### config.mk
export PLATFORM = asap7
export DESIGN_NAME = stream_mux_rr
export DESIGN_NICKNAME = d
export VERILOG_FILES = /design/src/rtl/stream_mux_pkg.sv /design/src/rtl/rr_arbiter.sv /design/src/rtl/stream_mux_rr.sv
export SDC_FILE = /design/constraint.sdc
export NUM_CORES = 1
export LEC_CHECK = 0
export ABC_CLOCK_PERIOD_IN_PS = 200
export BUFFER_PORTS_ARGS = -buffer_cell BUFx2_ASAP7_75t_R
export CORE_UTILIZATION = 48
export CORNER = BC
export CTS_BUF_LIST = BUFx2_ASAP7_75t_R BUFx4_ASAP7_75t_R BUFx8_ASAP7_75t_R
export DETAILED_ROUTE_END_ITERATION = 10
export GPL_ROUTABILITY_DRIVEN = 1
export PLACE_DENSITY_LB_ADDON = 0.08
export SYNTH_ARGS = -nofsm -noshare
export SYNTH_HDL_FRONTEND = slang
export SYNTH_SLANG_ARGS = --single-unit
### constraint.sdc
# times in ps, capacitances in fF
create_clock -name i_clk -period 200 [get_ports i_clk]
set_clock_uncertainty 20 [all_clocks]
set_input_delay 10 -clock i_clk [delete_from_list [all_inputs] [get_ports i_clk]]
set_output_delay 10 -clock i_clk [all_outputs]
set_load 1 [all_outputs]
### src/rtl/stream_mux_pkg.sv
// Shared constants and helpers for the round-robin stream multiplexer.
package stream_mux_pkg;

  localparam int unsigned MODE_FIXED = 0;
  localparam int unsigned MODE_RR    = 1;

  // Ceiling log2. The minimum legal channel count is 2, so the result is always at least 1.
  function automatic int unsigned clog2(input int unsigned value);
    int unsigned r;
    int unsigned v;
    r = 0;
    v = value - 1;
    while (v > 0) begin
      r++;
      v = v >> 1;
    end
    return r;
  endfunction

endpackage

### src/rtl/rr_arbiter.sv
// Combinational grant selection: fixed priority, or round-robin starting at i_ptr,
// with a forced-channel override.
module rr_arbiter
  import stream_mux_pkg::*;
#(
  parameter int unsigned CH   = 4,
  parameter int unsigned MODE = MODE_RR,
  localparam int unsigned SELW = clog2(CH)
) (
  input  logic [CH-1:0]   i_valid,
  input  logic [SELW-1:0] i_ptr,
  input  logic            i_force_en,
  input  logic [SELW-1:0] i_force_sel,
  output logic [CH-1:0]   o_grant,
  output logic [SELW-1:0] o_idx,
  output logic            o_any
);

  logic [CH-1:0] w_upper;
  logic [CH-1:0] w_pool;

  // Requests at or above the pointer go first; if none exist, wrap to the full set.
  always_comb begin
    w_upper = '0;
    for (int unsigned i = 0; i < CH; i++) begin
      w_upper[i] = i_valid[i] && (SELW'(i) >= i_ptr);
    end
    if (MODE == MODE_FIXED) begin
      w_pool = i_valid;
    end else begin
      w_pool = (|w_upper) ? w_upper : i_valid;
    end
  end

  always_comb begin
    o_grant = '0;
    o_idx   = '0;
    o_any   = 1'b0;
    if (i_force_en) begin
      // Out-of-range force_sel never matches any channel, so it yields no grant.
      for (int unsigned i = 0; i < CH; i++) begin
        if (i_force_sel == SELW'(i) && i_valid[i]) begin
          o_grant[i] = 1'b1;
          o_idx      = SELW'(i);
          o_any      = 1'b1;
        end
      end
    end else begin
      for (int unsigned i = 0; i < CH; i++) begin
        if (!o_any && w_pool[i]) begin
          o_grant[i] = 1'b1;
          o_idx      = SELW'(i);
          o_any      = 1'b1;
        end
      end
    end
  end

endmodule

### src/rtl/stream_mux_rr.sv
// CH-to-1 stream multiplexer with a registered output stage and round-robin pointer.
module stream_mux_rr
  import stream_mux_pkg::*;
#(
  parameter int unsigned N    = 8,
  parameter int unsigned CH   = 4,
  parameter int unsigned MODE = MODE_RR,
  localparam int unsigned SELW = clog2(CH)
) (
  input  logic            i_clk,
  input  logic            i_rst_n,
  input  logic [CH*N-1:0] i_in_data,
  input  logic [CH-1:0]   i_in_valid,
  output logic [CH-1:0]   o_in_ready,
  input  logic            i_force_en,
  input  logic [SELW-1:0] i_force_sel,
  output logic [N-1:0]    o_out_data,
  output logic [SELW-1:0] o_out_sel,
  output logic            o_out_valid,
  input  logic            i_out_ready
);

  logic            w_load_en;
  logic [CH-1:0]   w_grant;
  logic [SELW-1:0] w_idx;
  logic            w_any;
  logic [N-1:0]    w_data;
  logic [SELW-1:0] w_ptr_nxt;

  logic [N-1:0]    r_data;
  logic [SELW-1:0] r_sel;
  logic [SELW-1:0] r_ptr;
  logic            r_valid;

  assign w_load_en = !r_valid || i_out_ready;
  // Gated by reset so no handshake can be signalled while the block is held in reset.
  assign o_in_ready = (i_rst_n && w_load_en) ? w_grant : '0;

  rr_arbiter #(
    .CH   (CH),
    .MODE (MODE)
  ) u_arb (
    .i_valid     (i_in_valid),
    .i_ptr       (r_ptr),
    .i_force_en  (i_force_en),
    .i_force_sel (i_force_sel),
    .o_grant     (w_grant),
    .o_idx       (w_idx),
    .o_any       (w_any)
  );

  always_comb begin
    w_data = '0;
    for (int unsigned i = 0; i < CH; i++) begin
      if (w_grant[i]) begin
        w_data = i_in_data[i*N +: N];
      end
    end
  end

  always_comb begin
    w_ptr_nxt = w_idx + SELW'(1);
    if (w_idx == SELW'(CH - 1)) begin
      w_ptr_nxt = '0;
    end
  end

  always_ff @(posedge i_clk or negedge i_rst_n) begin
    if (!i_rst_n) begin
      r_data  <= '0;
      r_sel   <= '0;
      r_ptr   <= '0;
      r_valid <= 1'b0;
    end else if (w_load_en) begin
      if (w_any) begin
        r_data  <= w_data;
        r_sel   <= w_idx;
        r_valid <= 1'b1;
        if (MODE == MODE_RR && !i_force_en) begin
          r_ptr <= w_ptr_nxt;
        end
      end else begin
        r_valid <= 1'b0;
      end
    end
  end

  assign o_out_data  = r_data;
  assign o_out_sel   = r_sel;
  assign o_out_valid = r_valid;

endmodule

---- Yosys cells after proc, flatten, opt, wreduce, memory -nomap -nowiden ----
Cells that the tools add are included.
operators by class
  add/subtract/negate cells ............... 1
  $lt $le $gt $ge ......................... 3
  equality and inequality tests ........... 4
  multiplexer cells ....................... 34
  bitwise operators ....................... 1
  reductions and logical operators ........ 20
operator list
  kind                                                              number
  two-way mux 8 bit                                                 4
  two-way mux 1 bit                                                 21
  two-way mux 2 bit                                                 6
  logical AND 1 bit                                                 11
  two-way mux 4 bit                                                 2
  equality test 2 bit, second input constant                        3
  greater-or-equal comparator 1 x 2 -> 1 bit, first input constant  2
  logical NOT 1 bit                                                 4
  OR reduction 4 bit                                                1
  two-way mux 3 bit                                                 1
  AND reduction 3 bit                                               1
  adder 2 x 1 -> 2 bit, second input constant                       1
  equality test 2 x 1 -> 1 bit, second input constant               1
  greater-or-equal comparator 2 bit, first input constant           1
  logical NOT 2 bit                                                 1
  AND reduction 2 bit                                               1
  logical OR 1 bit                                                  1
  inverter 1 bit                                                    1
word-level totals
  bits in registers ....................... 13
  output and inout bits ................... 15
  word-level logic and storage cells ...... 67

---- Longest topological paths before layout ----
Gate-level depths: netlist of the first run.
  word-level depth ........................ 22
  gate-level depth with buffers ........... 7
  mapped depth without buffers ............ 5

---- Hierarchy ----
Synthesis of the first run repeated with hierarchy kept, for this count alone.
second synthesis, totals
  cell total of the unflattened synthesis .. 133
  area, all modules ....................... 16.257 um^2
modules (own cells, without submodules)
  module         instances  cells an instance  area each (um^2)  seq. area each (um^2)
  stream_mux_rr  1          87                 12.014            4.928
  rr_arbiter     1          46                 4.243             0.000

---- Worst setup path after synthesis of the first run ----
Ideal clock, no wire load.
  path kind ............................... register to register
  start point ............................. register r_ptr[0]
  end point ............................... register r_data[5], in the netlist o_out_data[5]
  arrival time ............................ 184.7 ps
  setup slack ............................. -9.8 ps
  stages on the path, launching flop included .. 7
  path buffers ............................ 1
  path through ............................ DFFASRHQNx1 BUFx6f AO211x2 AOI211x1 OA31x2 OR5x1 OA21x2
between the ends
  cells in the longest elaborated chain, start to end .. 19
RTL lines
  item                                                                                                    line                 source
  from (decl)                                                                                             stream_mux_rr.sv:32  logic [SELW-1:0] r_ptr;
  from (signal assigned)                                                                                  stream_mux_rr.sv:80  r_ptr <= w_ptr_nxt;
  greater-or-equal comparator 1 x 2 -> 1 bit / greater-or-equal comparator 2 bit (equally long branches)  rr_arbiter.sv:26     w_upper[i] = i_valid[i] && (SELW'(i) >= i_ptr);
  logical AND 1 bit                                                                                       rr_arbiter.sv:26
  OR reduction 4 bit                                                                                      rr_arbiter.sv:31     w_pool = (|w_upper) ? w_upper : i_valid;
  two-way mux 3 bit (*)                                                                                   rr_arbiter.sv:31
  two-way mux 1 bit                                                                                       rr_arbiter.sv:50     if (!o_any && w_pool[i]) begin
  two-way mux 1 bit                                                                                       rr_arbiter.sv:39     if (i_force_en) begin
  logical NOT 1 bit                                                                                       rr_arbiter.sv:50
  logical AND 1 bit                                                                                       rr_arbiter.sv:50
  [... 3 more ...]                                                                                        -
  logical AND 1 bit                                                                                       rr_arbiter.sv:50
  two-way mux 1 bit                                                                                       rr_arbiter.sv:50
  two-way mux 1 bit                                                                                       rr_arbiter.sv:39
  logical NOT 1 bit                                                                                       rr_arbiter.sv:50
  logical AND 1 bit                                                                                       rr_arbiter.sv:50
  two-way mux 1 bit                                                                                       rr_arbiter.sv:50
  two-way mux 4 bit / two-way mux 1 bit (equally long branches)                                           rr_arbiter.sv:39
  two-way mux 8 bit / AND reduction 2 bit (equally long branches)                                         -
  to (signal assigned)                                                                                    stream_mux_rr.sv:76  r_data <= w_data;
  to (decl)                                                                                               stream_mux_rr.sv:30  logic [N-1:0] r_data;
Every way passes the cells marked *; elsewhere a longest branch is shown, timed or not. The select of a mux whose other input is x is not followed.
A chain may end at the register's enable or synchronous reset.

---- Final worst setup path of the first run ----
  start point ............................. register r_ptr[0]
  end point ............................... output o_in_ready[1]
between the ends
  cells in the longest elaborated chain, start to end .. 11
RTL lines
  item                                                                                                    line                 source
  greater-or-equal comparator 1 x 2 -> 1 bit / greater-or-equal comparator 2 bit (equally long branches)  rr_arbiter.sv:26
  logical AND 1 bit                                                                                       rr_arbiter.sv:26
  OR reduction 4 bit                                                                                      rr_arbiter.sv:31
  two-way mux 3 bit (*)                                                                                   rr_arbiter.sv:31
  two-way mux 1 bit                                                                                       rr_arbiter.sv:50
  two-way mux 1 bit                                                                                       rr_arbiter.sv:39
  logical NOT 1 bit                                                                                       rr_arbiter.sv:50
  logical AND 1 bit (*)                                                                                   rr_arbiter.sv:50
  two-way mux 1 bit (*)                                                                                   rr_arbiter.sv:50
  two-way mux 4 bit (*)                                                                                   rr_arbiter.sv:39
  two-way mux 4 bit (*)                                                                                   stream_mux_rr.sv:37  assign o_in_ready = (i_rst_n && w_load_en) ? w_grant : '0;
  to (decl)                                                                                               stream_mux_rr.sv:14  output logic [CH-1:0] o_in_ready,
Marks and branches as above.

==> metrics.md, run 1 <==
| Metric | Value |
|---|---|
| Avg Synthesized Cell Area | `0.1242 um2` |
| Setup ws final | `-23.77 ps` |
| Fmax | `4.469 GHz` |
| Clock power share | `12.1%` |
| Crit path time final | `223.8 ps` |
| Simple-gate share of the synthesized area | `26.06%` |
| Cells along the critical path | `BUFx3 > NAND2x2 > AO31x2 > BUFx6f > AND2x4 > OA211x2 > BUFx3` |
| RSZ-0062 raised after global routing | `true` |
| Biggest area consumer among synthesized cells | `DFFASRHQNx1` |
| Asr flop ratio synth | `100.0%` |
| CTS tree | `done` |
| Nets | `322` |
| Die Ht | `8.785 um` |
| # diodes | `0` |
| Synthesis Warnings | `1` |
| Cells after synthesis | `178` |
| Wire per inst | `2.031 um` |
| CTS Root Cell | `BUFx2` |
| Detailed Route Iter0 Violations | `76` |
| Global-route wire length before repair | `1058 um` |
| Max Cap Viol | `0` |
| Most instantiated cells after synthesis | `INVx1, AO21x1, AND4x1, DFFASRHQNx1` |
| Number of CTS-inserted buffers | `3` |
| Final Hold Viols | `0` |
| Grt total ovfl | `0` |
| Vias in the first global route | `2246` |
| Htree depth | `1` |
| Buffers on Ports | `56` |
| Switching Fraction | `36.74%` |
| Compound-Gate Fraction of Synth Area | `41.49%` |
| TritonCTS Sinks | `13` |
| DR pass1 iterations | `4` |
| Starting Density | `50.53%` |
| Most frequent CP cell | `BUFx3` |
| CP Buf/Inv Count | `3` |
| Largest family of logic cells by synthesized area | `compound AO/OA/AOI/OAI gates` |
| WS Path Type | `register to primary output` |
| RePlAce Congestion | `0.5601` |
| Largest net degree at the start of global routing | `18` |
| Worst-Skew Late Latency | `31 ps` |
| Critical Path AT | `194 ps` |
| Sequential fraction of the synthesis area | `22.30%` |
| GRT Util Overall | `10.56%` |
| Cell area after layout | `31.13 um2` |
| PwrDens | `16060 nW/um2` |
| Final cell count without fillers | `327` |
| Row Count | `24` |
| Area share of xor/xnor cells in the synthesized design | `0%` |
| Sequential share of power | `27.0%` |
| P&R area growth vs syn | `40.83%` |
| Synth unique cells | `30` |
| Fraction of layout instances using a drive strength above 1 | `53.05%` |
| Filler instances | `245` |
| Mapped Area | `22.10 um2` |
| FF+latch count, synth | `13` |
| Internal power | `316.2 uW` |
| Vias | `2325` |
| Setup crit start kind | `register` |
| Critical path's largest stage delay | `52 ps` |
| Crit-path max FO | `5` |
| Worst Hold Class | `primary input to asynchronous set/reset pin` |
| Instance area after placement | `27.86 um2` |
| Placed Cells | `288` |
| Setup violators final | `16` |
| Failing checks | `negative setup slack` |
| # IOs | `57` |
| Antenna viol nets, final | `0` |
| DRC errors left | `0` |
| Via-to-Cell Ratio | `7.110` |
| Die Width | `8.785 um` |
| Top post-synthesis cells by area | `DFFASRHQNx1, OA31x2, AND4x1` |
| R2R Setup Slk | `-17 ps` |
| Post-synth top area share | `22.30%` |
| Delay-heaviest family, CP | `flip-flops` |
| Top FF cell, synth | `DFFASRHQNx1` |
| Worst EP required | `170 ps` |
| Hpwl dp | `477.5 um` |
| Worst rel slew slack | `78.14%` |
| Critical Path End Type | `primary output` |
| Slowest cell on crit path | `DFFASRHQNx1` |
| Peak VDD IR | `3.718 mV` |
| Setup WS pre-CTS | `-15.85 ps` |
| Slew Viols, Final | `0` |
| Count leader, synth | `INVx1` |
| Status | `complete, but fails checks` |
| Clk slew on worst S/H paths | `18 ps` |
| Leakage | `18.11 nW` |
| Gate power share | `60.9%` |
| Die ar. | `77.18 um2` |
| CTS max path bufs | `2` |
| Core Area | `43.74 um2` |
| Routed Wire Length | `664 um` |
| Period utilization | `111.9%` |
| Adder-Cell Fraction of Synth Area | `0%` |
| Slew @ Worst Pin | `69.95 ps` |
| P_sw | `183.7 uW` |
## worst paths after layout
path | to | cells after the start | from
min reg2reg | o_out_sel[1] | 3 | o_out_sel[1]
max reg2reg | o_out_data[7] | 7 | r_ptr[0]
max in group asynchronous | o_out_data[7] | 4 | i_rst_n
min in group i_clk | o_out_data[1] | 4 | i_in_data[9]
max | o_in_ready[1] | 7 | r_ptr[0]
min | r_ptr[1] | 4 | i_rst_n
## worst reg2reg max path: stages, from the launching register on
cell         delay, ps
DFFASRHQNx1         52
BUFx3               23
NAND2x2              9
AO31x2              18
OA211x2             23
BUFx6f              16
AO32x1              22
OA31x2              21
## power by group through the flow
stage | clock (mW) | combinational [mW] | sequential, mW
final | 0.0604 | 0.305 | 0.135
after global placement | 0 | 0.258 | 0.140
after floorplan | 0 | 0.193 | 0.134
after global routing | 0.0654 | 0.315 | 0.136
after CTS | 0.0611 | 0.307 | 0.135
after detailed placement | 0 | 0.261 | 0.141
## cell usage in the layout (no fill, tap or decap), drive strengths merged, types with 8 or more instances in the layout
master	Yosys	routed
AND2	8	8
OA21	12	12
TIEHI	1	13
AND4	13	13
AO21	14	14
DFFASRHQN	13	13
BUF	17	106
OA31	8	8
OR4	10	10
AND3	12	12
INV	17	17
## kinds of logic after synthesis
| logic type | count (synthesis) |
|---|---|
| compound gates | 70 |
| simple gates | 60 |
| buf+inv | 34 |
| flops | 13 |
| other cells | 1 |
## metrics by stage
stage	total power [mW]	TNS, ps	utilization (%)	hold slack, ps
after floorplan	0.3270	-12.58	-	-26.90
after global placement	0.3986	-130.9	63.70	-3.881
after detailed placement	0.4016	-141.1	63.70	-3.617
after CTS	0.5029	-194.0	71.33	0.3030
after global routing	0.5168	-271.2	71.17	0.4463
final	0.4999	-218.3	71.17	0.8846
## flip-flops by register name, indices dropped and copies added (netlist names)
signal       count
o_out_data       8
o_out_valid      1
o_out_sel        2
r_ptr            2
## routing by layer
| metal | track usage (%) | wire length [um] | vias up |
|---|---|---|---|
| M5 | 4.545 | 43 | 0 |
| M4 | 1.877 | 83 | 36 |
| M2 | 23.65 | 227 | 1200 |
| M1 | - | - | 879 |
| M7 | 0 | 0 | - |
| M6 | 0 | 0 | 0 |
| M3 | 21.15 | 309 | 210 |
## cell type report
| class | instances | area, um2 | area share, % |
|---|---|---|---|
| multi-input cells | 130 | 15.10 | 48.52 |
| repair buffers | 102 | 8.077 | 25.95 |
| flip-flops and latches | 13 | 4.928 | 15.83 |
| well taps | 48 | 1.400 | 4.496 |
| inverters | 17 | 0.7582 | 2.436 |
| tie cells | 13 | 0.5686 | 1.827 |
| clock buffers | 4 | 0.2916 | 0.9368 |
## what timing repair did
action,in CTS,in global routing
setup endpoints to repair,16,16
hold buffers,25,1
setup buffers,10,0
hold endpoints to repair,21,1
pin swaps,13,5
gates resized for setup,10,0
Note: power is estimated with default switching activity, not from simulation.
==> run 2: changes to the inputs <==
--- a/config.mk
+++ b/config.mk
@@ -7,7 +7,7 @@
 export LEC_CHECK = 0
 export ABC_CLOCK_PERIOD_IN_PS = 200
 export BUFFER_PORTS_ARGS = -buffer_cell BUFx2_ASAP7_75t_R
-export CORE_UTILIZATION = 48
+export CORE_UTILIZATION = 45
 export CORNER = BC
 export CTS_BUF_LIST = BUFx2_ASAP7_75t_R BUFx4_ASAP7_75t_R BUFx8_ASAP7_75t_R
 export DETAILED_ROUTE_END_ITERATION = 10
@@ -15,4 +15,7 @@
 export PLACE_DENSITY_LB_ADDON = 0.08
 export SYNTH_ARGS = -nofsm -noshare
 export SYNTH_HDL_FRONTEND = slang
+export SYNTH_HIERARCHICAL = 1
+export SYNTH_MINIMUM_KEEP_SIZE = 0
 export SYNTH_SLANG_ARGS = --single-unit
+export TNS_END_PERCENT = 50
==> metrics.md, run 2 <==
| Metric | Value |
|---|---|
| Status | `complete, but fails checks` |
| Failing checks | `negative setup slack` |
| Row Count | `21 (-13%)` |
| Most frequent cells in the layout | `BUFx2, INVx1, AO21x1, OA21x2` |
| Max Cap Viol | `0 (unchanged)` |
| Fmax | `4.052 GHz (-9.3%)` |
| Post-synth top area share | `30.31% (+8.0 points)` |
| Register Area | `4.928 um2 (unchanged)` |
| Hpwl dp | `347.1 um (-27%)` |
| Global-route wire length before repair | `888 um (-16%)` |
| Die Ht | `8.010 um (-8.8%)` |
| Max reg flops | `8 (unchanged)` |
| Worst EP required | `170 ps (about the same)` |
| Nets | `316 (-1.9%)` |
| Crit-path max FO | `5 (unchanged)` |
| DR pass1 iterations | `4 (unchanged)` |
| Final Hold Viols | `0 (unchanged)` |
| Hold Path Origin | `i_in_data[3]` |
| CTS tree | `done` |
| Biggest area consumer among synthesized cells | `DFFASRHQNx1` |
| Slew @ Worst Pin | `42.03 ps (-27.92 ps)` |
| FF+latch count, synth | `13 (unchanged)` |
| Antenna viol nets, final | `0 (unchanged)` |
| Buffers on Ports | `56 (unchanged)` |
| Critical path's largest stage delay | `45 ps (-7 ps)` |
| CTS max path bufs | `2 (unchanged)` |
| GR Layer Usage M4 | `2.263% (+0.39 points)` |
| TritonCTS Sinks | `13 (unchanged)` |
| Hold slack | `1.230 ps (+0.3451 ps)` |
| Mapped Area | `16.26 um2 (-26%)` |
| Top post-synthesis cells by area | `DFFASRHQNx1, AO21x1, OA21x2` |
| Number of CTS-inserted buffers | `3 (unchanged)` |
| Via-to-Cell Ratio | `6.108 (-14%)` |
| Filler instances | `142 (-42%)` |
| Crit Reg-Reg Startpoint | `r_ptr[1]` |
| Cell area after layout | `27.96 um2 (-10%)` |
| # diodes | `0 (unchanged)` |
| Leakage | `15.29 nW (-16%)` |
| M2 GRT Util | `20.38% (-3.3 points)` |
| Vias in the first global route | `1902 (-15%)` |
| CTS Root Cell | `BUFx2` |
| RSZ-0062 raised after global routing | `true` |
| Most instantiated cells after synthesis | `INVx1, AO21x1, OA21x2` |
| WS Path Type | `register to primary output` |
| Worst rel slew slack | `86.87% (+8.7 points)` |
| Length of routed M3 wiring | `278 um (-10%)` |
| RePlAce Congestion | `0.5241 (-6.4%)` |
| Synth unique cells | `27 (-10%)` |
| Worst-Skew Late Latency | `31 ps (about the same)` |
| Vias | `1924 (-17%)` |
| Commonest non-fill, non-tap cell in the layout | `BUFx2` |
| Detailed Route Iter0 Violations | `37 (-51%)` |
| Wire per inst | `1.746 um (-14%)` |
| Slowest cell on crit path | `DFFASRHQNx1` |
| Die Width | `8.010 um (-8.8%)` |
| Setup WS pre-CTS | `-43.48 ps (-27.63 ps)` |
| Fraction of layout instances using a drive strength above 1 | `68.13% (+15 points)` |
| Setup violators final | `16 (unchanged)` |
| Peak VDD IR | `5.388 mV (+45%)` |
| M4 wire length | `62 um (-25%)` |
| Instance area after placement | `22.86 um2 (-18%)` |
| Avg Synthesized Cell Area | `0.1222 um2 (-1.6%)` |
| Slew Viols, Final | `0 (unchanged)` |
| Setup ws final | `-46.79 ps (-23.02 ps)` |
| Routed Wire Length | `550 um (-17%)` |
| GRT Util Overall | `10.84% (+0.27 points)` |
| Critical Path AT | `217 ps (+23 ps)` |
| Setup crit start kind | `register` |
| Setup Total Neg Slack | `-567.0 ps (-348.7 ps)` |
| Crit path time final | `246.8 ps (+23.02 ps)` |
| Top FF cell, synth | `DFFASRHQNx1` |
| Clk slew on worst S/H paths | `20 ps (+2 ps)` |
| Largest net degree at the start of global routing | `14 (-4)` |
| Worst Hold Class | `primary input to register` |
| Htree depth | `1 (unchanged)` |
| Grt total ovfl | `0 (unchanged)` |
| Period utilization | `123.4% (+12 points)` |
| Util after Layout | `83.03% (+12 points)` |
| Final cell count without fillers | `315 (-3.7%)` |
| Asr flop ratio synth | `100.0% (unchanged)` |
| Placed Cells | `250 (-13%)` |
| Starting Density | `48.27% (-2.3 points)` |
| GR Util M3 | `23.83% (+2.7 points)` |
| Synthesis Warnings | `33 (+32)` |
| PwrDens | `16770 nW/um2 (+4.5%)` |
| Global route hottest layer | `M3` |
| M2 wire length | `165 um (-27%)` |
| CP Launch Point | `r_ptr[0]` |
| DRC errors left | `0 (unchanged)` |
| Core Area | `33.68 um2 (-23%)` |
| Die ar. | `64.16 um2 (-17%)` |
| Cells along the critical path | `INVx2 > AND2x4 > OAI21x1 > AO21x2 > AND4x2 > AO21x2 > BUFx6f > AND2x4 > BUFx6f` |
| Count leader, synth | `INVx1` |
| Critical Path End Type | `primary output` |
| Multi-input logic area | `9.667 um2 (-36%)` |
| # IOs | `57 (unchanged)` |
| Design Power | `469.1 uW (-6.2%)` |
| Sequential fraction of the synthesis area | `30.31% (+8.0 points)` |
| P&R area growth vs syn | `72.01%` |
| Cells after synthesis | `133 (-25%)` |
run 2: cell count changes in the layout (fill, tap and decap cells not counted), sizes merged, moves of 8 or more:
cell	before	now
OR4	10	0
INV	17	26
AND4	13	2
AND3	12	3
BUF	106	134
OA31	8	0
run 2: worst paths after layout:
path	end	slack, ps	cells past startpoint
max	o_in_ready[2]	-47	9
min	o_out_data[3]	1	4
max reg2reg	o_out_data[5]	-44	10
min reg2reg	o_out_sel[0]	28	2
max in group asynchronous	r_ptr[0]	140	5
min in group asynchronous	o_out_data[1]	7	5
run 2: per-layer routing:
layer | up-vias | share of wire, %
M5 | 0 | 8.0
M4 | 43 | 11
M2 | 966 | 30
M7 | - | 0
M6 | 0 | 0
M3 | 183 | 51
M1 | 732 | -
run 2: what timing repair did:
| item | in CTS | in global routing |
|---|---|---|
| hold endpoints to repair | 25 | 0 |
| setup buffers | 0 | 0 |
| setup endpoints to repair | 16 | 16 |
| pin swaps | 16 | 3 |
| gates resized for setup | 9 | 4 |
| cloned | 2 | 0 |
| hold buffers | 59 | 0 |
run 2: cells by family (layout without fill, tap and decap cells):
kind of cell    Yosys count  count (layout)  share of synthesized area [%]
buf+inv                  32             160                          11.57
compound gates           59              59                          41.26
other cells               1              13                         0.2691
simple gates             27              27                          15.61
flops                    13              13                          30.31
xor+xnor                  1               1                         0.9865
run 2: area by class of cell:
type / count / area share [%]
Timing Repair Buffer: 131 / 36.18
Multi-Input combinational cell: 87 / 34.57
Sequential cell: 13 / 17.62
Tap cell: 42 / 4.380
Inverter: 25 / 4.223
Tie cell: 13 / 2.033
Clock buffer: 3 / 0.7821
Clock inverter: 1 / 0.2086
run 2: report_power, final:
group	internal, mW	total [mW]	switching [mW]	leakage (nW)
combinational	0.164	0.284	0.121	13.6
clock	0.0219	0.0569	0.0350	0.163
sequential	0.118	0.128	0.00967	1.50
run 2: critical path, delay by kind of cell (launching register included):
kind	cells	cell delay, ps
AND/OR/NAND/NOR	3	56
buffers and inverters	3	37
flip-flops	1	45
AO/OA/AOI/OAI	3	46
==> run 3: changes to the inputs <==
--- a/config.mk
+++ b/config.mk
@@ -7,7 +7,8 @@
 export LEC_CHECK = 0
 export ABC_CLOCK_PERIOD_IN_PS = 200
 export BUFFER_PORTS_ARGS = -buffer_cell BUFx2_ASAP7_75t_R
-export CORE_UTILIZATION = 45
+export CORE_ASPECT_RATIO = 1.5
+export CORE_UTILIZATION = 35
 export CORNER = BC
 export CTS_BUF_LIST = BUFx2_ASAP7_75t_R BUFx4_ASAP7_75t_R BUFx8_ASAP7_75t_R
 export DETAILED_ROUTE_END_ITERATION = 10
==> metrics.md, run 3 (same netlist as run 2, synthesis figures left out) <==
| Metric | Value |
|---|---|
| Vias | `1884 (-2.1%)` |
| Die Width | `7.564 um (-5.6%)` |
| Htree depth | `1 (unchanged)` |
| Leakage | `15.74 nW (+3.0%)` |
| Vias in the first global route | `1934 (+1.7%)` |
| Crit-path max FO | `5 (unchanged)` |
| Util after Layout | `65.10% (-18 points)` |
| Failing checks | `negative setup slack` |
| Critical Path AT | `244 ps (+28 ps)` |
| Global-route wire length before repair | `889 um (+0.11%)` |
| GRT Util Overall | `8.794% (-2.0 points)` |
| Most frequent cells in the layout | `BUFx2, INVx1, AO21x1, OA21x2` |
| Slew @ Worst Pin | `44.05 ps (+2.017 ps)` |
| TritonCTS Sinks | `13 (unchanged)` |
| Worst Hold Class | `primary input to register` |
| Crit path time final | `246.2 ps (-0.5885 ps)` |
| Grt total ovfl | `0 (unchanged)` |
| Status | `complete, but fails checks` |
| Fmax | `4.062 GHz (+0.24%)` |
| CP Buf/Inv Count | `3 (unchanged)` |
| Period utilization | `123.1% (-0.29 points)` |
| Fraction of layout instances using a drive strength above 1 | `67.99% (-0.15 points)` |
| Slowest cell on crit path | `DFFASRHQNx1` |
| Slew Viols, Final | `0 (unchanged)` |
| Detailed Route Iter0 Violations | `61 (+65%)` |
| WS Path Type | `register to register` |
| CTS tree | `done` |
| Hpwl dp | `390.7 um (+13%)` |
| Critical Path End Type | `register` |
| PwrDens | `16460 nW/um2 (-1.9%)` |
| DRC errors left | `0 (unchanged)` |
| Via-to-Cell Ratio | `5.574 (-8.7%)` |
| Filler instances | `257 (+81%)` |
| Peak VDD IR | `6.753 mV (+25%)` |
| CTS Root Cell | `BUFx2` |
| # diodes | `0 (unchanged)` |
| Worst EP required | `198 ps (+28 ps)` |
| Design Power | `477.9 uW (+1.9%)` |
| Commonest non-fill, non-tap cell in the layout | `BUFx2` |
| Starting Density | `36.44% (-12 points)` |
| Final Hold Viols | `0 (unchanged)` |
| Buffers on Ports | `56 (unchanged)` |
| CTS max path bufs | `2 (unchanged)` |
| Wire per inst | `1.607 um (-8.0%)` |
| Core Area | `44.61 um2 (+32%)` |
| Max Cap Viol | `0 (unchanged)` |
| Clk slew on worst S/H paths | `19 ps (about the same)` |
| Max reg flops | `8 (unchanged)` |
| Delay-heaviest family, CP | `compound AO/OA/AOI/OAI gates` |
| Worst rel slew slack | `86.24% (-0.63 points)` |
| DR pass1 iterations | `2 (-2)` |
| # IOs | `57 (unchanged)` |
| RePlAce Congestion | `0.5014 (-4.3%)` |
| Critical path's largest stage delay | `45 ps (about the same)` |
| Routed Wire Length | `543 um (-1.3%)` |
| Cells along the critical path | `INVx2 > AND2x4 > OAI21x1 > AO21x2 > AND4x2 > AO21x2 > BUFx6f > BUFx6f > AO21x1 > AO221x1 > AO22x2` |
| Antenna viol nets, final | `0 (unchanged)` |
| Largest net degree at the start of global routing | `14 (unchanged)` |
| RSZ-0062 raised after global routing | `true` |
| P&R area growth vs syn | `78.65%` |
| Number of CTS-inserted buffers | `3 (unchanged)` |
| Row Count | `30 (+43%)` |
| Setup violators final | `16 (unchanged)` |
| Hold slack | `0.4030 ps (-0.8267 ps)` |
| Multi-input logic area | `9.594 um2 (-0.75%)` |
| Register Area | `4.928 um2 (unchanged)` |
| Die Ht | `10.35 um (+29%)` |
| Setup crit start kind | `register` |
| Setup ws final | `-46.20 ps (+0.5885 ps)` |
| Nets | `321 (+1.6%)` |
| Die ar. | `78.26 um2 (+22%)` |
| Worst-Skew Late Latency | `31 ps (about the same)` |
-- run 3: timing repair --
action                                  CTS  global route
endpoints found under the hold margin    24             0
hold buffers                             61             0
cloned                                    0             0
pin swaps                                 8             3
gates resized for setup                  11             0
setup buffers                             4             0
endpoints found under the setup margin   16            16
-- run 3: where the power goes --
part / total [mW] / internal (mW) / leakage, nW / switching, mW
Sequential: 0.128 / 0.118 / 1.50 / 0.00941
Combinational: 0.290 / 0.172 / 14.1 / 0.118
Clock: 0.0606 / 0.0266 / 0.174 / 0.0340
Total: 0.478 / 0.317 / 15.7 / 0.161
-- run 3: cell type report --
cell class | count | share of cell area, %
flip-flops and latches | 13 | 16.97
tie cells | 13 | 1.958
repair buffers | 136 | 37.00
multi-input cells | 87 | 33.03
well taps | 60 | 6.024
clock buffers | 4 | 1.004
inverters | 25 | 4.016
-- run 3: stage by stage --
step | setup WS (ps) | TNS [ps] | instances | area, um2
6_report | -46.20 | -563.2 | 338 | 29.04
2_1_floorplan | -44.20 | -390.3 | 145 | 16.84
4_1_cts | -45.92 | -569.9 | 338 | 29.04
3_5_place_dp | -41.44 | -433.4 | 269 | 23.47
5_1_grt | -52.84 | -665.5 | 338 | 29.04
3_3_place_gp | -38.74 | -404.9 | 269 | 23.47
-- run 3: worst register-to-register path, stage delays in order (launching register included) --
cell	delay (ps)
DFFASRHQNx1	45
INVx2	11
AND2x4	17
OAI21x1	8
AO21x2	17
AND4x2	26
AO21x2	18
BUFx6f	16
BUFx6f	12
AO21x1	13
AO221x1	15
AO22x2	16
-- run 3: final timing paths --
kind	start	end	slack [ps]	depth (start not counted)
max	r_ptr[1]	o_out_data[1]	-46	11
min	i_out_ready	o_out_valid	0.4	5
max reg2reg	r_ptr[1]	o_out_data[1]	-46	11
min reg2reg	o_out_data[2]	o_out_data[2]	29	2
max in group asynchronous	i_rst_n	o_out_data[7]	137	5
min in group asynchronous	i_rst_n	o_out_data[2]	12	5
-- run 3: per-layer routing --
metal | global-route usage [%] | wire length (um) | part of all wire [%] | up-vias
M2 | 16.21 | 177 | 33 | 1008
M4 | 1.672 | 34 | 6.3 | 29
M6 | 0 | 0 | 0 | 0
M5 | 4.475 | 39 | 7.2 | 0
M1 | - | - | - | 742
M7 | 0 | 0 | 0 | -
M3 | 19.87 | 292 | 54 | 105
